Note: the PDK is modified. The flow below ran on IHP SG13G2 with a modified .lib file, in which the cells' delays, pin capacitances and power were randomly rescaled. The results are therefore not those of the original IHP SG13G2. The other PDK files (.lef, .gds, wire RC) are unchanged.

`src/rtl/fifo_rd_packer.sv`:
```
// fifo_rd_packer: drains the asynchronous FIFO read port and packs PACK consecutive
// entries into one OUT_WIDTH-bit word on a valid/ready stream, with partial-word flush.
module fifo_rd_packer #(
    parameter int DATA_WIDTH = 8,
    parameter int PACK       = 4,
    parameter int OUT_WIDTH  = DATA_WIDTH * PACK,
    parameter int CNT_WIDTH  = $clog2(PACK + 1)
) (
    input  logic                  rclk,
    input  logic                  rrst,
    input  logic                  fifo_empty,
    output logic                  fifo_r_en,
    input  logic [DATA_WIDTH-1:0] fifo_data,
    input  logic                  flush,
    output logic [OUT_WIDTH-1:0]  out_data,
    output logic [PACK-1:0]       out_keep,
    output logic                  out_valid,
    input  logic                  out_ready,
    output logic                  busy
);

    localparam logic [CNT_WIDTH-1:0] CNT_FULL   = CNT_WIDTH'(PACK);
    localparam logic [CNT_WIDTH:0]   FILL_LIMIT = (CNT_WIDTH + 1)'(PACK);

    logic [OUT_WIDTH-1:0] acc_r;
    logic [OUT_WIDTH-1:0] acc_cap_s;
    logic [OUT_WIDTH-1:0] acc_masked_s;
    logic [CNT_WIDTH-1:0] cnt_r;
    logic                 pend_r;
    logic                 flush_req_r;
    logic [OUT_WIDTH-1:0] out_data_r;
    logic [PACK-1:0]      out_keep_r;
    logic                 out_valid_r;
    logic [PACK-1:0]      keep_s;
    logic [CNT_WIDTH:0]   fill_s;
    logic                 xfer_s;
    logic                 issue_s;
    logic                 flush_clr_s;

    // Mask with the low n lanes set.
    function automatic logic [PACK-1:0] lane_mask(input logic [CNT_WIDTH-1:0] n);
        logic [PACK-1:0] m;
        m = {PACK{1'b0}};
        for (int k = 0; k < PACK; k++) begin
            if (CNT_WIDTH'(k) < n) begin
                m[k] = 1'b1;
            end else begin
                m[k] = 1'b0;
            end
        end
        return m;
    endfunction

    // Transfer decision, read issue and flush-request retirement.
    always_comb begin
        xfer_s = (!out_valid_r || out_ready) && !pend_r &&
                 ((cnt_r == CNT_FULL) || (flush_req_r && (cnt_r != {CNT_WIDTH{1'b0}})));
        // A transferring cycle frees all lanes, so the next read counts from zero.
        if (xfer_s) begin
            fill_s = {{CNT_WIDTH{1'b0}}, pend_r};
        end else begin
            fill_s = {1'b0, cnt_r} + {{CNT_WIDTH{1'b0}}, pend_r};
        end
        issue_s = !rrst && !fifo_empty && !flush_req_r && (fill_s < FILL_LIMIT);
        if (flush_req_r) begin
            flush_clr_s = xfer_s || ((cnt_r == {CNT_WIDTH{1'b0}}) && !pend_r);
        end else begin
            flush_clr_s = 1'b0;
        end
    end

    // Lane insertion for the capture path and zero-masking of unfilled lanes on transfer.
    always_comb begin
        keep_s       = lane_mask(cnt_r);
        acc_cap_s    = acc_r;
        acc_masked_s = {OUT_WIDTH{1'b0}};
        for (int k = 0; k < PACK; k++) begin
            if (cnt_r == CNT_WIDTH'(k)) begin
                acc_cap_s[k*DATA_WIDTH +: DATA_WIDTH] = fifo_data;
            end else begin
                acc_cap_s[k*DATA_WIDTH +: DATA_WIDTH] = acc_r[k*DATA_WIDTH +: DATA_WIDTH];
            end
            if (keep_s[k]) begin
                acc_masked_s[k*DATA_WIDTH +: DATA_WIDTH] = acc_r[k*DATA_WIDTH +: DATA_WIDTH];
            end else begin
                acc_masked_s[k*DATA_WIDTH +: DATA_WIDTH] = {DATA_WIDTH{1'b0}};
            end
        end
    end

    // Accumulator, lane counter and in-flight read tracking.
    always_ff @(posedge rclk) begin
        if (rrst) begin
            acc_r  <= {OUT_WIDTH{1'b0}};
            cnt_r  <= {CNT_WIDTH{1'b0}};
            pend_r <= 1'b0;
        end else begin
            pend_r <= issue_s;
            if (xfer_s) begin
                cnt_r <= {CNT_WIDTH{1'b0}};
            end else if (pend_r) begin
                acc_r <= acc_cap_s;
                cnt_r <= cnt_r + CNT_WIDTH'(1);
            end
        end
    end

    // Latched flush request; a repeated pulse while pending is absorbed.
    always_ff @(posedge rclk) begin
        if (rrst) begin
            flush_req_r <= 1'b0;
        end else if (flush_req_r) begin
            flush_req_r <= !flush_clr_s;
        end else begin
            flush_req_r <= flush;
        end
    end

    // Output word register with valid/ready handshake.
    always_ff @(posedge rclk) begin
        if (rrst) begin
            out_data_r  <= {OUT_WIDTH{1'b0}};
            out_keep_r  <= {PACK{1'b0}};
            out_valid_r <= 1'b0;
        end else if (xfer_s) begin
            out_data_r  <= acc_masked_s;
            out_keep_r  <= keep_s;
            out_valid_r <= 1'b1;
        end else if (out_ready) begin
            out_valid_r <= 1'b0;
        end
    end

    assign fifo_r_en = issue_s;
    assign out_data  = out_data_r;
    assign out_keep  = out_keep_r;
    assign out_valid = out_valid_r;
    assign busy      = (cnt_r != {CNT_WIDTH{1'b0}}) || pend_r || out_valid_r || flush_req_r;

endmodule

```
`config.mk`:
```
export PLATFORM = ihp-sg13g2
export DESIGN_NAME = fifo_rd_packer
export DESIGN_NICKNAME = d
export VERILOG_FILES = /design/src/rtl/fifo_rd_packer.sv
export SDC_FILE = /design/constraint.sdc
export NUM_CORES = 1
export LEC_CHECK = 0
export BUFFER_PORTS_ARGS = -buffer_cell sg13g2_buf_4
export CORE_MARGIN = 20
export CORE_UTILIZATION = 58
export CTS_BUF_LIST = sg13g2_buf_8
export DETAILED_ROUTE_END_ITERATION = 7
export GPL_TIMING_DRIVEN = 0
export LIB_FILES = /design/modified/sg13g2_stdcell_typ_1p20V_25C.lib
export PLACE_DENSITY = 0.83
export SETUP_SLACK_MARGIN = 0.05
export SLEW_MARGIN = 30
export SYNTH_ARGS = -nofsm -noshare
export SYNTH_HDL_FRONTEND = slang
export SYNTH_SLANG_ARGS = --single-unit
```
`constraint.sdc`:
```
create_clock -name rclk -period 0.8 [get_ports rclk]
set_input_delay 0.12 -clock rclk [delete_from_list [all_inputs] [get_ports rclk]]
set_output_delay 0.12 -clock rclk [all_outputs]
set_load 0.005 [all_outputs]
```
`ihp-sg13g2_excerpts/config.mk`:
```
# From ihp-sg13g2/config.mk (excerpt)
# A value set with ?= is a default, which the design's own settings replace.
export DONT_USE_CELLS += \
sg13g2_lgcp_1 \
sg13g2_sighold \
sg13g2_slgcp_1 \
sg13g2_dfrbp_2
export IO_PLACER_V ?= Metal2
export IO_PLACER_H ?= Metal3
export MIN_ROUTING_LAYER    ?= Metal2
export MAX_ROUTING_LAYER    ?= Metal5
```
`ihp-sg13g2_excerpts/tech.lef`:
```
# From ihp-sg13g2/lef/sg13g2_tech.lef (excerpt)
LAYER Metal2
  TYPE ROUTING ;
  DIRECTION VERTICAL ;
  PITCH 0.48 ;
  WIDTH 0.20 ;
END Metal2
LAYER Metal3
  TYPE ROUTING ;
  DIRECTION HORIZONTAL ;
  PITCH 0.42 ;
  WIDTH 0.20 ;
END Metal3
LAYER Metal4
  TYPE ROUTING ;
  DIRECTION VERTICAL ;
  PITCH 0.48 ;
  WIDTH 0.20 ;
END Metal4
LAYER Metal5
  TYPE ROUTING ;
  DIRECTION HORIZONTAL ;
  PITCH 0.42 ;
  WIDTH 0.20 ;
END Metal5
# From ihp-sg13g2/lef/sg13g2_stdcell.lef (excerpt)
SITE CoreSite
  CLASS CORE ;
  SIZE 0.48 BY 3.78 ;
END CoreSite
```
`ihp-sg13g2_excerpts/setRC.tcl`:
```
# From ihp-sg13g2/setRC.tcl (excerpt)
# kohm/um and pF/um, for estimates until the routed wires are extracted.
set_layer_rc -layer Metal2 -resistance 2.53519E-03 -capacitance 1.69121E-04
set_layer_rc -layer Metal3 -resistance 1.54329E-03 -capacitance 1.82832E-04
set_layer_rc -layer Metal4 -resistance 6.31424E-04 -capacitance 1.66454E-04
set_layer_rc -layer Metal5 -resistance 6.84051E-04 -capacitance 8.57431E-05
set_wire_rc -signal -resistance 2.07259E-03 -capacitance 1.73072E-04
set_wire_rc -clock -resistance 2.48603E-03 -capacitance 1.44812E-04
```
`ihp-sg13g2_excerpts/modified/cells.lib`:
```
/* Modified .lib (not the original IHP SG13G2 values) */
/* An excerpt, not the whole library; the values are the modified ones that the flow read. It holds,
   for a selection of cell families, the type with the most instances after synthesis (run 1). Some
   cells of the worst setup path after layout (run 1) are included. Delay tables are given for some
   arcs of that path, cut to the rows and columns near its slews and loads. Where several tables fit
   an arc's edges, the slowest sets its delay; tables that set no delay on this path are left out.
   Further tables are examples, with their first few index points only. Other cells, attributes and
   tables are omitted. */
/* /design/modified/sg13g2_stdcell_typ_1p20V_25C.lib (modified) */
library (sg13g2_stdcell_typ_1p20V_25C) {
  delay_model : table_lookup;
  capacitive_load_unit (1,pf);
  leakage_power_unit : "1pW";
  time_unit : "1ns";
  voltage_unit : "1V";
  input_threshold_pct_fall : 50;
  input_threshold_pct_rise : 50;
  nom_voltage : 1.2;
  output_threshold_pct_fall : 50;
  output_threshold_pct_rise : 50;
  slew_lower_threshold_pct_fall : 20;
  slew_lower_threshold_pct_rise : 20;
  slew_upper_threshold_pct_fall : 80;
  slew_upper_threshold_pct_rise : 80;
  power_lut_template (POWER_7x7ds1) {
    variable_1 : input_transition_time;
    variable_2 : total_output_net_capacitance;
  }
  lu_table_template (TIMING_DELAY_7x7ds1) {
    variable_1 : input_net_transition;
    variable_2 : total_output_net_capacitance;
  }
  power_lut_template (passive_POWER_7x1ds1) {
    variable_1 : input_transition_time;
  }
  cell (sg13g2_a21oi_1) {
    area : 9.072;
    cell_leakage_power : 114.477;
    pin (Y) {
      direction : "output";
      function : "!((A1*A2)+B1)";
    }
    pin (A1) {
      direction : "input";
      capacitance : 0.00388796;
    }
    pin (A2) {
      direction : "input";
      capacitance : 0.00393384;
    }
    pin (B1) {
      direction : "input";
      capacitance : 0.00371299;
    }
  }
  cell (sg13g2_a221oi_1) {
    area : 14.5152;
    pin (Y) {
      direction : "output";
      function : "!((A1*A2)+(B1*B2)+C1)";
      timing () {
        related_pin : "B1";
        timing_sense : negative_unate;
        timing_type : combinational;
        when : "(A1 * !A2 * B2 * !C1)";
        cell_rise (TIMING_DELAY_7x7ds1) {
          index_1 ("0.0186, 0.0966");
          index_2 ("0.001, 0.0234");
          values ( \
            "0.0811203, 0.251797", \
            "0.103789, 0.277058" \
          );
        }
      }
    }
    pin (A1) {
      direction : "input";
      capacitance : 0.00382685;
    }
    pin (A2) {
      direction : "input";
      capacitance : 0.00387319;
    }
    pin (B1) {
      direction : "input";
      capacitance : 0.00377264;
    }
    pin (B2) {
      direction : "input";
      capacitance : 0.00389656;
    }
    pin (C1) {
      direction : "input";
      capacitance : 0.00368411;
    }
  }
  cell (sg13g2_and2_1) {
    area : 9.072;
    cell_leakage_power : 85.3182;
    pin (X) {
      direction : "output";
      function : "(A*B)";
    }
    pin (A) {
      direction : "input";
      capacitance : 0.00266969;
    }
    pin (B) {
      direction : "input";
      capacitance : 0.00266293;
    }
  }
  cell (sg13g2_and2_2) {
    area : 10.8864;
    pin (X) {
      direction : "output";
      function : "(A*B)";
      timing () {
        related_pin : "B";
        timing_sense : positive_unate;
        timing_type : combinational;
        cell_rise (TIMING_DELAY_7x7ds1) {
          index_1 ("0.0186, 0.0966");
          index_2 ("0.001, 0.0468");
          values ( \
            "0.0561481, 0.106742", \
            "0.0779909, 0.129043" \
          );
        }
      }
    }
    pin (A) {
      direction : "input";
      capacitance : 0.00266557;
    }
    pin (B) {
      direction : "input";
      capacitance : 0.00268088;
    }
  }
  cell (sg13g2_buf_1) {
    area : 7.2576;
    cell_leakage_power : 110.317;
    pin (X) {
      direction : "output";
      function : "A";
    }
    pin (A) {
      direction : "input";
      capacitance : 0.00251236;
    }
  }
  cell (sg13g2_buf_16) {
    area : 45.36;
    pin (X) {
      direction : "output";
      function : "A";
      timing () {
        related_pin : "A";
        timing_sense : positive_unate;
        timing_type : combinational;
        cell_rise (TIMING_DELAY_7x7ds1) {
          index_1 ("0.0186, 0.0966, 0.174");
          index_2 ("0.001, 0.3744, 0.624");
          values ( \
            "0.0324624, 0.0753664, 0.100922", \
            "0.0542938, 0.0978901, 0.123392", \
            "0.0684551, 0.113221, 0.138609" \
          );
        }
      }
    }
    pin (A) {
      direction : "input";
      capacitance : 0.0189254;
    }
  }
  cell (sg13g2_buf_8) {
    area : 23.5872;
    pin (X) {
      direction : "output";
      function : "A";
      timing () {
        related_pin : "A";
        timing_sense : positive_unate;
        timing_type : combinational;
        cell_rise (TIMING_DELAY_7x7ds1) {
          index_1 ("0.0186, 0.0966, 0.174");
          index_2 ("0.001, 0.1872, 0.312");
          values ( \
            "0.0324048, 0.0746524, 0.100095", \
            "0.0543335, 0.0972631, 0.12262", \
            "0.0686001, 0.112668, 0.13797" \
          );
        }
      }
    }
    pin (A) {
      direction : "input";
      capacitance : 0.00950802;
    }
  }
  cell (sg13g2_dfrbpq_1) {
    area : 48.9888;
    cell_leakage_power : 352.256;
    pin (Q) {
      direction : "output";
      function : "IQ";
    }
    pin (CLK) {
      direction : "input";
      capacitance : 0.00404373;
      internal_power () {
        rise_power (passive_POWER_7x1ds1) {
          index_1 ("0.0186, 0.0966, 0.174");
          values ( \
            "0.0177853, 0.0171634, 0.0172059" \
          );
        }
      }
    }
    pin (D) {
      direction : "input";
      capacitance : 0.00207265;
    }
    pin (RESET_B) {
      direction : "input";
      capacitance : 0.00742652;
    }
    ff (IQ,IQN) {
      clear : "RESET_B'";
      clocked_on : "CLK";
      next_state : "D";
    }
  }
  cell (sg13g2_dfrbpq_2) {
    area : 50.8032;
    pin (Q) {
      direction : "output";
      function : "IQ";
      timing () {
        related_pin : "CLK";
        timing_sense : non_unate;
        timing_type : rising_edge;
        cell_fall (TIMING_DELAY_7x7ds1) {
          index_1 ("0.0186, 0.0966");
          index_2 ("0.001, 0.0468");
          values ( \
            "0.0984096, 0.13521", \
            "0.12058, 0.157338" \
          );
        }
      }
    }
    pin (CLK) {
      direction : "input";
      capacitance : 0.00405743;
    }
    pin (D) {
      direction : "input";
      capacitance : 0.00207799;
    }
    pin (RESET_B) {
      direction : "input";
      capacitance : 0.00749085;
    }
    ff (IQ,IQN) {
      clear : "RESET_B'";
      clocked_on : "CLK";
      next_state : "D";
    }
  }
  cell (sg13g2_inv_1) {
    area : 5.4432;
    cell_leakage_power : 54.1828;
    pin (Y) {
      direction : "output";
      function : "!(A)";
      timing () {
        related_pin : "A";
        timing_sense : negative_unate;
        timing_type : combinational;
        cell_rise (TIMING_DELAY_7x7ds1) {
          index_1 ("0.0186, 0.0966, 0.174");
          index_2 ("0.001, 0.0234, 0.039");
          values ( \
            "0.0143953, 0.0594278, 0.0896959", \
            "0.0278834, 0.0891653, 0.120639", \
            "0.0346215, 0.112721, 0.147866" \
          );
        }
      }
    }
    pin (A) {
      direction : "input";
      capacitance : 0.00432985;
    }
  }
  cell (sg13g2_mux2_1) {
    area : 18.144;
    cell_leakage_power : 229.095;
    pin (X) {
      direction : "output";
      function : "(!S*A0)+(S*A1)";
      timing () {
        related_pin : "S";
        timing_sense : negative_unate;
        timing_type : combinational;
        when : "(A0 * !A1)";
        cell_fall (TIMING_DELAY_7x7ds1) {
          index_1 ("0.0186, 0.0966, 0.174");
          index_2 ("0.001, 0.0234");
          values ( \
            "0.112272, 0.165794", \
            "0.139314, 0.192778", \
            "0.156545, 0.209914" \
          );
        }
      }
      internal_power () {
        related_pin : "S";
        rise_power (POWER_7x7ds1) {
          index_1 ("0.0186, 0.0966");
          index_2 ("0.001, 0.0234, 0.039");
          values ( \
            "0.0108921, 0.0113488, 0.0113818", \
            "0.0107825, 0.0112161, 0.0112862" \
          );
        }
      }
    }
    pin (A0) {
      direction : "input";
      capacitance : 0.00330885;
    }
    pin (A1) {
      direction : "input";
      capacitance : 0.00343269;
    }
    pin (S) {
      direction : "input";
      capacitance : 0.00600987;
    }
  }
  cell (sg13g2_nand2_1) {
    area : 7.2576;
    cell_leakage_power : 58.4968;
    pin (Y) {
      direction : "output";
      function : "!(A*B)";
      timing () {
        related_pin : "A";
        timing_sense : negative_unate;
        timing_type : combinational;
        cell_rise (TIMING_DELAY_7x7ds1) {
          index_1 ("0.0186, 0.0966, 0.174");
          index_2 ("0.001, 0.0234");
          values ( \
            "0.0218093, 0.0833859", \
            "0.0419574, 0.124332", \
            "0.0520121, 0.156776" \
          );
        }
      }
      internal_power () {
        related_pin : "B";
        rise_power (POWER_7x7ds1) {
          index_1 ("0.0186, 0.0966");
          index_2 ("0.001, 0.0234");
          values ( \
            "0.00182224, 0.00196007", \
            "0.00167973, 0.0018329" \
          );
        }
      }
    }
    pin (A) {
      direction : "input";
      capacitance : 0.00317452;
    }
    pin (B) {
      direction : "input";
      capacitance : 0.00327593;
    }
  }
  cell (sg13g2_nor2b_1) {
    area : 9.072;
    cell_leakage_power : 69.0367;
    pin (Y) {
      direction : "output";
      function : "!(A+!B_N)";
      timing () {
        related_pin : "A";
        timing_sense : negative_unate;
        timing_type : combinational;
        cell_rise (TIMING_DELAY_7x7ds1) {
          index_1 ("0.0186, 0.0966");
          index_2 ("0.001, 0.0234");
          values ( \
            "0.0279044, 0.13279", \
            "0.0460207, 0.160654" \
          );
        }
      }
    }
    pin (A) {
      direction : "input";
      capacitance : 0.00382976;
    }
    pin (B_N) {
      direction : "input";
      capacitance : 0.00296837;
    }
  }
  cell (sg13g2_o21ai_1) {
    area : 9.072;
    cell_leakage_power : 93.7136;
    pin (Y) {
      direction : "output";
      function : "!((A1+A2)*B1)";
      timing () {
        related_pin : "A1";
        timing_sense : negative_unate;
        timing_type : combinational;
        cell_rise (TIMING_DELAY_7x7ds1) {
          index_1 ("0.0186, 0.0966, 0.174");
          index_2 ("0.001, 0.0234");
          values ( \
            "0.0588205, 0.196792", \
            "0.0839065, 0.225308", \
            "0.100218, 0.249713" \
          );
        }
      }
    }
    pin (A1) {
      direction : "input";
      capacitance : 0.0043493;
    }
    pin (A2) {
      direction : "input";
      capacitance : 0.00430937;
    }
    pin (B1) {
      direction : "input";
      capacitance : 0.00414042;
    }
  }
  cell (sg13g2_or2_1) {
    area : 9.072;
    cell_leakage_power : 116.044;
    pin (X) {
      direction : "output";
      function : "(A+B)";
      timing () {
        related_pin : "A";
        timing_sense : positive_unate;
        timing_type : combinational;
        cell_fall (TIMING_DELAY_7x7ds1) {
          index_1 ("0.0186, 0.0966");
          index_2 ("0.001, 0.0234, 0.039");
          values ( \
            "0.0612007, 0.103868, 0.127647", \
            "0.0805781, 0.123788, 0.147588" \
          );
        }
      }
    }
    pin (A) {
      direction : "input";
      capacitance : 0.00330813;
    }
    pin (B) {
      direction : "input";
      capacitance : 0.00307814;
    }
  }
  cell (sg13g2_tiehi) {
    area : 7.2576;
    cell_leakage_power : 53.4208;
    pin (L_HI) {
      direction : "output";
      function : "1";
    }
  }
  cell (sg13g2_xnor2_1) {
    area : 14.5152;
    cell_leakage_power : 118.808;
    pin (Y) {
      direction : "output";
      function : "!(A^B)";
      timing () {
        related_pin : "A";
        timing_sense : non_unate;
        timing_type : combinational;
        cell_rise (TIMING_DELAY_7x7ds1) {
          index_1 ("0.0186, 0.0966");
          index_2 ("0.001, 0.0234, 0.039");
          values ( \
            "0.0375333, 0.128626, 0.190679", \
            "0.0565371, 0.150822, 0.213127" \
          );
        }
      }
    }
    pin (A) {
      direction : "input";
      capacitance : 0.00562179;
    }
    pin (B) {
      direction : "input";
      capacitance : 0.00508831;
    }
  }
}
```
# results with the modified .lib
# [Word-level counts from Yosys, hierarchy flattened]
# Index checks and enable logic that the tools add are counted.
# W data, S select, Z words.
[word_totals] ff_bits=74 output_inout_bits=39 elab_cells=62
[classes] add_sub_neg=2 magnitude_cmp=5 n_eq_ne=4 mux=13 n_bitwise=1 n_reduce_logical=27
[op_table] cell="$mux W8" n=4
[op_table] cell="$reduce_and A3 Y1" n=4
[op_table] cell="$mux W1" n=8
[op_table] cell="$logic_and A1 B1 Y1" n=7
[op_table] cell="$eq A3 B2 Y1 const B" n=2
[op_table] cell="$logic_not A1 Y1" n=6
[op_table] cell="$logic_or A1 B1 Y1" n=6
[op_table] cell="$lt A1 B3 Y1 const A" n=2
[op_table] cell="$lt A2 B3 Y1 const A" n=2
[op_table] cell="$add A3 B1 Y4" n=1
[op_table] cell="$lt A4 B3 Y1 const B" n=1
[op_table] cell="$mux W4" n=1
[op_table] cell="$add A3 B1 Y3 const B" n=1
[op_table] cell="$eq A3 B1 Y1 const B" n=1
[op_table] cell="$eq A3 B3 Y1 const B" n=1
[op_table] cell="$logic_not A3 Y1" n=1
[op_table] cell="$reduce_bool A3 Y1" n=1
[op_table] cell="$reduce_bool A2 Y1" n=1
[op_table] cell="$reduce_or A2 Y1" n=1
[op_table] cell="$not A1 Y1" n=1

# [Depth between registers and ports, before layout]
# Gate-level depths: netlist (run 1).
[logic_depth] depth_word=8 mapped_depth=7

# [Worst setup path before layout (run 1)]
# Ideal clock, no wire load.
[synth_timing] path_kind="register to register" from="reg cnt_r[0]" to="reg out_data_r[6] (netlist: out_data[6])" setup_time_ps=71 t_arrival_ps=656 t_required_ps=729 setup_slack_ps=73 path_stages_with_launch=8 n_path_buf=3 period_less_slack_ps=727 cell_sequence="dfrbpq_1 > or2_1 > a221oi_1 > buf_2 > and2_1 > buf_8 > buf_8 > mux2_1"
[synth_via] elab_chain_cells=4 elab_cells_between_ends=8
[synth_lines] element="start, declared" line="28" text="logic [CNT_WIDTH-1:0] cnt_r;"
[synth_lines] element="start signal, assigned" line="95" text="cnt_r <= {CNT_WIDTH{1'b0}};"
[synth_lines] element="start signal, assigned" line="100" text="cnt_r <= {CNT_WIDTH{1'b0}};"
[synth_lines] element="start signal, assigned" line="103" text="cnt_r <= cnt_r + CNT_WIDTH'(1);"
[synth_lines] element="parallel branches: the longest is 4 deep, another holds $lt A1 B3 Y1"
[synth_lines] element="end signal, assigned" line="122" text="out_data_r <= {OUT_WIDTH{1'b0}};"
[synth_lines] element="end signal, assigned" line="126" text="out_data_r <= acc_masked_s;"
[synth_lines] element="end, declared" line="31" text="logic [OUT_WIDTH-1:0] out_data_r;"
# Several ways; the timed one is not identified.
# A chain may end at the register's enable or synchronous reset.

# [Final worst setup path (run 1)]
[layout_timing] from="reg cnt_r[0]" to="reg out_data_r[7] (netlist: out_data[7])"
# Same word-level chain as after synthesis.

# [The excerpt's cells in the synthesized netlist (run 1)]
[synth_cell_usage] cell_type="dfrbpq_1" n=74 area_um2=3625.2
[synth_cell_usage] cell_type="nand2_1" n=63 area_um2=457.2
[synth_cell_usage] cell_type="o21ai_1" n=30 area_um2=272.2
[synth_cell_usage] cell_type="mux2_1" n=24 area_um2=435.5
[synth_cell_usage] cell_type="a21oi_1" n=21 area_um2=190.5
[synth_cell_usage] cell_type="and2_1" n=19 area_um2=172.4
[synth_cell_usage] cell_type="nor2b_1" n=16 area_um2=145.2
[synth_cell_usage] cell_type="buf_1" n=13 area_um2=94.3
[synth_cell_usage] cell_type="inv_1" n=5 area_um2=27.2
[synth_cell_usage] cell_type="or2_1" n=3 area_um2=27.2
[synth_cell_usage] cell_type="buf_8" n=2 area_um2=47.2
[synth_cell_usage] cell_type="a221oi_1" n=1 area_um2=14.5
[synth_cell_usage] cell_type="xnor2_1" n=1 area_um2=14.5
[synth_cell_usage] cell_type="tiehi" n=1 area_um2=7.3
[synth_cell_usage] cell_type="other types (11)" n=54 area_um2=551.6
[synth_cell_usage] cell_type="all cells" n=327 area_um2=6081.9

# [Slew, load and delay along the final worst setup path (run 1)]
# Loads are pin plus wire capacitance. Wire resistance can move a delay away from a plain table lookup.
[layout_launch] path_kind="register to register" launch_clk_at_ns=0.1274
[layout_arcs] cell_type="dfrbpq_2" arc="CLK -> Q" edge_in_out="rise -> fall" input_wire_delay_ns=0.0000 input_transition_ns=0.0179 load_cap_pF=0.0113 cell_delay_ns=0.1064 out_arrival_ns=0.2339
[layout_arcs] cell_type="or2_1" arc="A -> X" edge_in_out="fall -> fall" input_wire_delay_ns=0.0002 input_transition_ns=0.0182 load_cap_pF=0.0124 cell_delay_ns=0.0826 out_arrival_ns=0.3167
[layout_arcs] cell_type="a221oi_1" arc="B1 -> Y" edge_in_out="fall -> rise" input_wire_delay_ns=0.0002 input_transition_ns=0.0356 load_cap_pF=0.0038 cell_delay_ns=0.1075 out_arrival_ns=0.4243
[layout_arcs] cell_type="buf_2" arc="A -> X" edge_in_out="rise -> rise" input_wire_delay_ns=0.0000 input_transition_ns=0.0983 load_cap_pF=0.0175 cell_delay_ns=0.0693 out_arrival_ns=0.4937
[layout_arcs] cell_type="buf_2" arc="A -> X" edge_in_out="rise -> rise" input_wire_delay_ns=0.0002 input_transition_ns=0.0278 load_cap_pF=0.0177 cell_delay_ns=0.0499 out_arrival_ns=0.5438
[layout_arcs] cell_type="buf_1" arc="A -> X" edge_in_out="rise -> rise" input_wire_delay_ns=0.0002 input_transition_ns=0.0269 load_cap_pF=0.0060 cell_delay_ns=0.0394 out_arrival_ns=0.5834
[layout_arcs] cell_type="and2_2" arc="B -> X" edge_in_out="rise -> rise" input_wire_delay_ns=0.0001 input_transition_ns=0.0196 load_cap_pF=0.0204 cell_delay_ns=0.0776 out_arrival_ns=0.6610
[layout_arcs] cell_type="buf_8" arc="A -> X" edge_in_out="rise -> rise" input_wire_delay_ns=0.0005 input_transition_ns=0.0375 load_cap_pF=0.0282 cell_delay_ns=0.0438 out_arrival_ns=0.7053
[layout_arcs] cell_type="buf_16" arc="A -> X" edge_in_out="rise -> rise" input_wire_delay_ns=0.0004 input_transition_ns=0.0160 load_cap_pF=0.0968 cell_delay_ns=0.0416 out_arrival_ns=0.7474
[layout_arcs] cell_type="buf_16" arc="A -> X" edge_in_out="rise -> rise" input_wire_delay_ns=0.0026 input_transition_ns=0.0216 load_cap_pF=0.0427 cell_delay_ns=0.0379 out_arrival_ns=0.7879
[layout_arcs] cell_type="buf_16" arc="A -> X" edge_in_out="rise -> rise" input_wire_delay_ns=0.0006 input_transition_ns=0.0140 load_cap_pF=0.0542 cell_delay_ns=0.0370 out_arrival_ns=0.8256
[layout_arcs] cell_type="mux2_1" arc="S -> X" edge_in_out="rise -> fall" input_wire_delay_ns=0.0010 input_transition_ns=0.0154 load_cap_pF=0.0074 cell_delay_ns=0.1264 out_arrival_ns=0.9529
[layout_capture] t_arrival_ns=0.9530 t_required_ns=0.8544 setup_slack_ns=-0.0987

# results with the modified .lib
==> qor.txt, run 1 <==
Run status: finished with violations
Failing checks: fanout limit, setup timing
Synth unique cells: 25
Root Buffer: buf_8
Worst-path fanout max: 8
Crit end category: flop
Ys Warns: 1
Required time worst endpoint: 0.85 ns
Setup_tns: -1.00 ns
Xor and xnor fraction of the mapped netlist area: 0.239%
Compound-gate portion of the synthesized area: 8.05%
Final worst slack: -0.0987 ns
Clock sink count: 74
Multiplexer area fraction after synthesis: 7.16%
Clock Skew: 0.00818 ns
Antenna fix cells: 0
Tightest Hold Check Type: in -> reg
Area contributors post-synth: dfrbpq_1 60%, nand2_1 7.5%, mux2_1 7.2%, o21ai_1 4.5%, nand4_1 4.3%
Die Area: 20300 sq um
Max-fanout violation count: 1
1st-iter DRT viols: 295
Die Wd: 142 um
Row count: 26
Initial core utilization: 60.5%
Arr. time, crit path: 0.95 ns
Grt ovf: 0
Max Fclk: 1.11 GHz
Final hold viol count: 0
Final period utilization: 112%
Fin util: 85.2%
Routed WL: 15.2 mm
Slew headroom: 93.7%
Nets@finish: 527
Critical R2R Capture: out_data[7]
Worst vdd ir: 11300 uV
Slowest CP cell: mux2_1
Max_cap viols: 0
Pre-CTS WS: -0.312 ns
TritonCTS clock tree: done
Slew Viols, Final: 0
Via density: 5.90
DRC viols: 0
Post-synthesis sequential area ratio: 59.6%
Slew @ Worst Pin: 0.159 ns
Minimum clock period: 0.899 ns
RSZ-0062 raised after global routing: yes
DR WL/cell: 29.4 um
Worst r2r path cells: 11
Worst setup startpoint: cnt_r[0]
Post-DRT Antenna Nets: 0
Final HPWL DP: 9.52 mm
End of the critical path: out_data[7]
First-pass DRT Iterations: 5
Most used cell, CP: buf_16
Top FF cell, synth: dfrbpq_1
CTS clk-pin slew, worst paths: 0.02 ns
CTS max path bufs: 2
CTS Buf Count: 17
Largest net degree at the start of global routing: 17
Post-synth top cells: 74 x dfrbpq_1, 63 x nand2_1, 30 x o21ai_1
Yosys reg bits: 74
Top cell type's share of synthesized area: 59.6%
CP max stage delay: 0.13 ns
Core area: 10000 sq um
Die Span Y: 142 um
First-pass GRT wire length: 21.2 mm
GRT Util Overall: 9.81%
Setup Viol. Count Final: 31
Worst-Skew Late Latency: 0.13 ns
Antenna violations before repair: 0
Layout cell share with drive strength beyond 1: 22.6%
Top Ports: 52
Mapped cell area: 6080 sq um
CTS hold repair buffers: 0
R2R Path Start: cnt_r[0]
CP Cell Sequence: or2_1 -> a221oi_1 -> buf_2 -> buf_2 -> buf_1 -> and2_2 -> buf_8 -> buf_16 -> buf_16 -> buf_16 -> mux2_1
H-tree lvl count: 4
GPL Wtd Cong: 0.513
Setup slack, reg-to-reg: -0.1 ns
Synth area leader: dfrbpq_1
Vias in the first global route: 3013
Layout fillers: 337
Power per standard cell area: 1410 nW/um^2
Main combinational cell family by area after synthesis: simple AND/OR/NAND/NOR gates
I/O Buffers: 51
Tot Pwr: 12.1 mW
TAP cells: 0
Setup Crit Path Kind: reg -> reg
Gate Count Post-Synth: 327
Startpoint Class: flop
Cell with the most instances after synthesis: dfrbpq_1
Via count: 3057
Leak: 148 nW
Simple-Gate Fraction of Synth Area: 20.7%
Syn-to-layout area delta: 40.8%
Synth Area per Inst: 18.6 sq um
-- worst min-delay path by stage --
stage	from	endpoint	slack, ns	depth (start not counted)
2_1_floorplan	fifo_empty	pend_r	0.16	1
3_3_place_gp	flush_req_r	pend_r	0.17	1
3_5_place_dp	flush_req_r	pend_r	0.18	1
4_1_cts	fifo_empty	pend_r	0.08	2
5_1_grt	fifo_empty	pend_r	0.07	2
6_report	fifo_empty	pend_r	0.08	2
-- timing repair --
action	in CTS	in global routing
hold endpoints to repair	0	0
setup buffers	14	8
endpoints found under the setup margin	74	60
gates resized for setup	47	15
cloned	0	0
pin swaps	37	16
-- state kept, by name, indices dropped and copies added (netlist names) --
| register | count |
|---|---|
| acc_r | 32 |
| cnt_r | 3 |
| flush_req_r | 1 |
| out_data | 32 |
| pend_r | 1 |
| out_keep | 4 |
| out_valid | 1 |
-- stage by stage --
step                hold slack [ns]  area, sq um  std cells
finish                       0.0833         8570        518
global route                 0.0685         8570        518
CTS                          0.0772         8440        510
detailed placement            0.183         7510        473
global placement              0.174         7350        451
floorplan                     0.162         6610        400
-- layout by cell type (no fill, tap or decap), types with 3 or more instances in the layout --
| cell type | netlist | final |
|---|---|---|
| buf_4 | 0 | 58 |
| buf_1 | 13 | 37 |
| nand4_1 | 24 | 24 |
| dfrbpq_1 | 74 | 71 |
| buf_16 | 0 | 6 |
| dfrbpq_2 | 0 | 3 |
| a21oi_1 | 21 | 16 |
| a21oi_2 | 0 | 5 |
| nor2b_1 | 16 | 16 |
| nand2_2 | 0 | 3 |
| nand2_1 | 63 | 60 |
| nand3_1 | 3 | 3 |
| o21ai_1 | 30 | 30 |
| nand2b_1 | 6 | 6 |
| mux2_1 | 24 | 24 |
| buf_8 | 2 | 26 |
| inv_1 | 5 | 10 |
| buf_2 | 9 | 9 |
| tiehi | 1 | 74 |
| and2_1 | 19 | 18 |
-- worst max-delay path: cells and delay by family, from the launching register on --
family                 cells  cell delay, ns
buffers and inverters      7            0.32
and+or+nand+nor            2            0.16
muxes                      1            0.13
DFF                        1            0.11
AOI/OAI and AO/OA          1            0.11
-- cells by family (layout without fill, tap and decap cells) --
family,Yosys count,after routing
muxes,24,24
AOI/OAI and AO/OA,53,53
DFF,74,74
and+or+nand+nor,145,145
other,1,74
xor gates and xnor gates,1,1
buffers and inverters,29,147
-- layer usage --
| layer | global-route usage (%) | routed length [um] | up-vias |
|---|---|---|---|
| Metal1 | - | - | 1485 |
| Metal2 | 26.0 | 7830 | 1390 |
| Metal3 | 14.3 | 5910 | 171 |
| Metal4 | 0.257 | 1360 | 11 |
| Metal5 | 0.108 | 127 | - |
-- final cells by class --
class / instances / area [sq um] / share of cell area (%)
Sequential cell: 74 / 3630 / 42.4
Multi-Input combinational cell: 223 / 2260 / 26.4
Timing Repair Buffer: 95 / 1340 / 15.7
Tie cell: 74 / 537 / 6.27
Clock buffer: 17 / 401 / 4.68
Buffer: 24 / 332 / 3.88
Clock inverter: 6 / 32.7 / 0.381
Inverter: 5 / 29.0 / 0.339
-- power by group --
part | internal, mW | switching, mW
Sequential | 8.18 | 0.0177
Clock | 1.96 | 1.25
Combinational | 0.323 | 0.344
No activity file was read; power rests on OpenSTA's default activity.
==> run 2, diff against run 1 <==
CORE_UTILIZATION = 62   (was 58)
PLACE_DENSITY = 0.88   (was 0.83)
clock period = 1.15 ns   (was 0.8 ns; I/O delays follow)
# results with the modified .lib
==> run 2 against run 1 <==
Against the previous run:
- the run ends with fanout limit unresolved
- power shrank 32%
- count of clock-buffer cells in the layout did not move
- wire length is 17% lower
- global-route usage shrank 0.83 points
- worst setup slack better by 0.18 ns
- clock skew decreased by 0.0053 ns
- combinational power shrank 53%
- die area is 4.7% lower
- sequential power fell by 30%
- first-iteration DRC count shrank 38%
- sequential share of layout area up 3.2 points
- critical path type is now reg -> out
==> qor.txt, run 2 (synthesized netlist as in run 1, its figures left out) <==
Worst-path fanout max: 8 (unchanged)
Via density: 5.69 (-3.5%)
RSZ-0062 raised after global routing: no
Final HPWL DP: 9.69 mm (+1.8%)
First-pass DRT Iterations: 4 (-1)
Antenna violations before repair: 0 (unchanged)
Setup Viol. Count Final: 0 (-100%)
Top Ports: 52 (unchanged)
Core area: 9340 sq um (-7.0%)
CTS max path bufs: 2 (unchanged)
Hold Startpoint: fifo_empty
Most frequent cells in the layout: 74 x dfrbpq_1, 74 x tiehi, 63 x nand2_1
GRT Util Overall: 8.98% (-0.83 points)
Row count: 25 (-3.8%)
Final period utilization: 93.1%
Crit end category: output port
Switch Pwr: 1.03 mW (-36%)
Root Buffer: buf_8
Worst-Skew Late Latency: 0.13 ns (about the same)
Die Area: 19300 sq um (-4.7%)
Power per standard cell area: 1030 nW/um^2 (-27%)
Final hold viol count: 0 (unchanged)
Syn-to-layout area delta: 30.9%
Post-DRT Antenna Nets: 0 (unchanged)
Final worst slack: 0.0796 ns (+0.178 ns)
TAP cells: 0 (unchanged)
Logic pwr share: 3.8% (-1.7 points)
Setup_tns: 0 ns (+1.00 ns)
DR WL/cell: 25.5 um (-13%)
DRC viols: 0 (unchanged)
Slew headroom: 88.8% (-4.9 points)
Worst vdd ir: 13700 uV (+21%)
Antenna fix cells: 0 (unchanged)
Clock share of power: 26.7% (about the same)
Hold endpoint: pend_r
Worst r2r path cells: 9 (-2)
Int Pwr: 7.16 mW (-31%)
Slew Viols, Final: 0 (unchanged)
Setup Crit Path Kind: reg -> out
Worst setup startpoint: cnt_r[0]
Clock sink count: 74 (unchanged)
Hold Path Depth: 2 (unchanged)
Via count: 2824 (-7.6%)
Critical R2R Capture: out_data[7]
Slew @ Worst Pin: 0.280 ns (+0.122 ns)
Tightest Hold Check Type: in -> reg
Run status: finished with violations
Placed cell areas: 7500 sq um (about the same)
Die Wd: 139 um (-2.4%)
Final Cell Area: 7960 sq um (-7.1%)
Post-CTS sizing: 1 (-98%)
Hold WS: 0.137 ns (+0.0540 ns)
Max_cap viols: 0 (unchanged)
Leak: 123 nW (-17%)
First-pass GRT wire length: 19.0 mm (-10%)
Vias in the first global route: 2845 (-5.6%)
Startpoint Class: flop
CTS hold repair buffers: 0 (unchanged)
Largest net degree at the start of global routing: 17 (unchanged)
Max-fanout violation count: 1 (unchanged)
CTS Buf Count: 17 (unchanged)
Arr. time, crit path: 0.90 ns (-0.05 ns)
H-tree lvl count: 4 (unchanged)
Initial core utilization: 65.1% (+4.6 points)
Nets@finish: 505 (-4.2%)
CTS clk-pin slew, worst paths: 0.02 ns (about the same)
Sequential fraction of design power: 69.5% (+1.6 points)
Pre-CTS WS: 0.0227 ns (+0.335 ns)
Max Fclk: 0.934 GHz
I/O Buffers: 51 (unchanged)
Required time worst endpoint: 0.98 ns (+0.13 ns)
Die Span Y: 139 um (-2.4%)
Setup slack, reg-to-reg: 0.13 ns (+0.23 ns)
Minimum clock period: 1.07 ns
1st-iter DRT viols: 183 (-38%)
GPL Wtd Cong: 0.519 (+1.1%)
# Post-CTS Setup Buffers: 0 (-14)
Switching share of total power: 12.6% (-0.73 points)
R2R Path Start: cnt_r[0]
TritonCTS clock tree: done
Clock Skew: 0.00287 ns (-0.00531 ns)
Routed WL: 12.6 mm (-17%)
Grt ovf: 0 (unchanged)
Failing checks: fanout limit
Layout cell share with drive strength beyond 1: 16.7% (-5.9 points)
## run 2: changes by cell type in the layout (fill, tap and decap cells not counted), moves of 3 or more
| cell | before | now |
|---|---|---|
| buf_4 | 58 | 51 |
| buf_8 | 26 | 19 |
| buf_16 | 6 | 0 |
| a21oi_1 | 16 | 21 |
| a21oi_2 | 5 | 0 |
| buf_1 | 37 | 33 |
| dfrbpq_1 | 71 | 74 |
| dfrbpq_2 | 3 | 0 |
| nand2_1 | 60 | 63 |
| nand2_2 | 3 | 0 |
## run 2: per-stage QoR
step                      utilization, %  instances  total power [mW]
final                               85.2        496              8.20
after global routing                85.2        496              8.32
after CTS                           85.0        495              8.20
after detailed placement            80.3        472              6.03
after global placement              78.7        451              6.00
after floorplan                        -        400              5.90
## run 2: area by class of cell
class	count	area, sq um
fill	338	1380
clock buffer	17	401
sequential	74	3630
clock inverter	6	32.7
timing repair buffer	73	904
inverter	5	27.2
buffer	24	223
tie	74	537
multi-input combinational	223	2210
## run 2: layer usage
metal / routed length (um) / track usage, %
Metal2: 6580 / 23.5
Metal4: 789 / 0.168
Metal5: 0 / 0
Metal3: 5270 / 13.5
## run 2: power by group through the flow
stage                     logic (mW)  clock network (mW)  registers (mW)
after global placement         0.272                   0            5.73
after floorplan                0.177                   0            5.73
after CTS                      0.303                2.20            5.70
after detailed placement       0.300                   0            5.73
final                          0.313                2.18            5.70
after global routing           0.339                2.28            5.70
## run 2: worst max-delay path by stage
stage / end / cells past startpoint
final: fifo_r_en / 6
after global routing: fifo_r_en / 6
after CTS: out_data[7] / 9
after detailed placement: out_data[7] / 10
after global placement: fifo_r_en / 7
after floorplan: fifo_r_en / 5
## run 2: critical path, stage by stage, from the launching register on
cell	delay (ns)
dfrbpq_1	0.15
or2_1	0.12
a221oi_1	0.12
buf_2	0.08
a21oi_1	0.10
nor4_2	0.13
buf_4	0.07
==> run 3, diff against run 2 <==
RECOVER_POWER = 50   (was not set)
clock period = 1.3 ns   (was 1.15 ns; I/O delays follow)
# results with the modified .lib
==> run 3 against run 2 <==
Against the previous run:
- the flow still finishes with violations (fanout limit)
- critical path type is now reg -> reg
- clock power decreased by 11%
- flip-flop and latch count is the same
- wire length down 0.36%
- die area unchanged
- sequential share of layout area increased by 0.20 points
- highest routed layer is now Metal5
- first-iteration DRC count shrank 12%
- combinational power decreased by 13%
- core utilization shrank 0.37 points
- cell area down 0.43%
==> qor.txt, run 3 (synthesized netlist as in run 1, its figures left out) <==
Worst-path fanout max: 8 (unchanged)
Layout cell share with drive strength beyond 1: 7.46% (-9.3 points)
Required time worst endpoint: 1.35 ns (+0.37 ns)
Core area: 9340 sq um (unchanged)
First-pass GRT wire length: 19.0 mm (unchanged)
Post-DRT Antenna Nets: 0 (unchanged)
Final HPWL DP: 9.69 mm (unchanged)
Register area: 3630 sq um (unchanged)
GRT Util Overall: 8.98% (unchanged)
Crit end category: flop
TAP cells: 0 (unchanged)
Switching share of total power: 12.5% (-0.081 points)
# Post-CTS Setup Buffers: 0 (unchanged)
Vias in the first global route: 2845 (unchanged)
CTS Buf Count: 17 (unchanged)
Hold WS: 0.159 ns (+0.0213 ns)
Row count: 25 (unchanged)
Root Buffer: buf_8
Final period utilization: 90.6%
DRC viols: 0 (unchanged)
Arr. time, crit path: 1.23 ns (+0.33 ns)
Largest net degree at the start of global routing: 17 (unchanged)
1st-iter DRT viols: 161 (-12%)
Logic pwr share: 3.8% (about the same)
Clock share of power: 26.6% (about the same)
TritonCTS clock tree: done
Routed WL: 12.6 mm (-0.36%)
Layout fillers: 347 (+2.7%)
Failing checks: fanout limit
Nets@finish: 505 (unchanged)
Antenna fix cells: 0 (unchanged)
Run status: finished with violations
DR WL/cell: 25.4 um (-0.36%)
Antenna violations before repair: 0 (unchanged)
Minimum clock period: 1.18 ns
Setup_tns: 0 ns (unchanged)
Placed cell count: 472 (unchanged)
RSZ-0062 raised after global routing: no
Final worst slack: 0.122 ns (+0.0425 ns)
Most frequent cells in the layout: 74 x dfrbpq_1, 74 x tiehi, 63 x nand2_1
Worst vdd ir: 12100 uV (-12%)
Via density: 5.64 (-0.99%)
Int Pwr: 6.33 mW (-12%)
Post-CTS sizing: 0 (-1)
Clock sink count: 74 (unchanged)
Slew @ Worst Pin: 0.279 ns (-0.00135 ns)
Final hold viol count: 0 (unchanged)
Setup Crit Path Kind: reg -> reg
Worst-Skew Late Latency: 0.12 ns (about the same)
Syn-to-layout area delta: 30.3%
Die Span Y: 139 um (unchanged)
Setup Viol. Count Final: 0 (unchanged)
Power per standard cell area: 914 nW/um^2 (-11%)
Die Area: 19300 sq um (unchanged)
Clock Skew: 0.00281 ns (-0.0000599 ns)
Non-Filler Instances: 496 (unchanged)
CTS clk-pin slew, worst paths: 0.02 ns (about the same)
Max_cap viols: 0 (unchanged)
Top Ports: 52 (unchanged)
Area occupied by multi-input gates: 2200 sq um (-0.66%)
Initial core utilization: 65.1% (unchanged)
Startpoint Class: flop
H-tree lvl count: 4 (unchanged)
Placed cell areas: 7500 sq um (unchanged)
Max-fanout violation count: 1 (unchanged)
I/O Buffers: 51 (unchanged)
Switch Pwr: 0.907 mW (-12%)
Sequential fraction of design power: 69.6% (about the same)
Slew Viols, Final: 0 (unchanged)
Pre-CTS WS: 0.150 ns (+0.128 ns)
First-pass DRT Iterations: 4 (unchanged)
Tightest Hold Check Type: in -> reg
Max Fclk: 0.849 GHz
GPL Wtd Cong: 0.519 (unchanged)
Die Wd: 139 um (unchanged)
Leak: 117 nW (-5.5%)
CTS hold repair buffers: 0 (unchanged)
Grt ovf: 0 (unchanged)
Via count: 2796 (-0.99%)
Final Cell Area: 7930 sq um (-0.43%)
Slew headroom: 88.9% (about the same)
CTS max path bufs: 2 (unchanged)
## run 3: cell types whose count changed in the layout (fill, tap and decap cells not counted), sizes merged
cell,delta
buf,-36
dlygate4sd2,+36
## run 3: final timing paths
| kind | startpoint | endpoint | slack (ns) | cells after the start |
|---|---|---|---|---|
| max | cnt_r[0] | out_data[7] | 0.12 | 9 |
| min | fifo_empty | pend_r | 0.16 | 2 |
| max reg2reg | cnt_r[0] | out_data[7] | 0.12 | 9 |
| min reg2reg | flush_req_r | pend_r | 0.19 | 1 |
## run 3: layout make-up
class | instances | area share [%]
clock inverter | 6 | 0.412
sequential | 74 | 45.7
timing repair buffer | 73 | 11.3
clock buffer | 17 | 5.06
tie | 74 | 6.78
multi-input combinational | 223 | 27.7
inverter | 5 | 0.343
buffer | 24 | 2.70
## run 3: routing by layer
layer | up-vias | global-route usage, % | wire length, um
Metal3 | 88 | 13.5 | 5220
Metal1 | 1436 | - | -
Metal5 | - | 0 | 14
Metal4 | 2 | 0.168 | 578
Metal2 | 1270 | 23.5 | 6790
## run 3: per-stage QoR
stage          util [%]  total power, mW
2_1_floorplan         -             5.22
3_3_place_gp       78.7             5.31
3_5_place_dp       80.3             5.33
4_1_cts            85.0             7.25
5_1_grt            84.8             7.35
6_report           84.8             7.24
## run 3: power by group through the flow
stage | sequential (mW) | combinational, mW | clock (mW)
2_1_floorplan | 5.06 | 0.157 | 0
3_3_place_gp | 5.07 | 0.241 | 0
3_5_place_dp | 5.07 | 0.266 | 0
4_1_cts | 5.04 | 0.268 | 1.94
5_1_grt | 5.04 | 0.293 | 2.02
6_report | 5.04 | 0.273 | 1.93
## run 3: critical path, cell delays in order, from the launching register on
cell      delay [ns]
dfrbpq_1        0.14
or2_1           0.12
a221oi_1        0.12
buf_1           0.10
and2_1          0.08
buf_8           0.04
buf_1           0.14
buf_8           0.07
buf_1           0.14
mux2_1          0.16
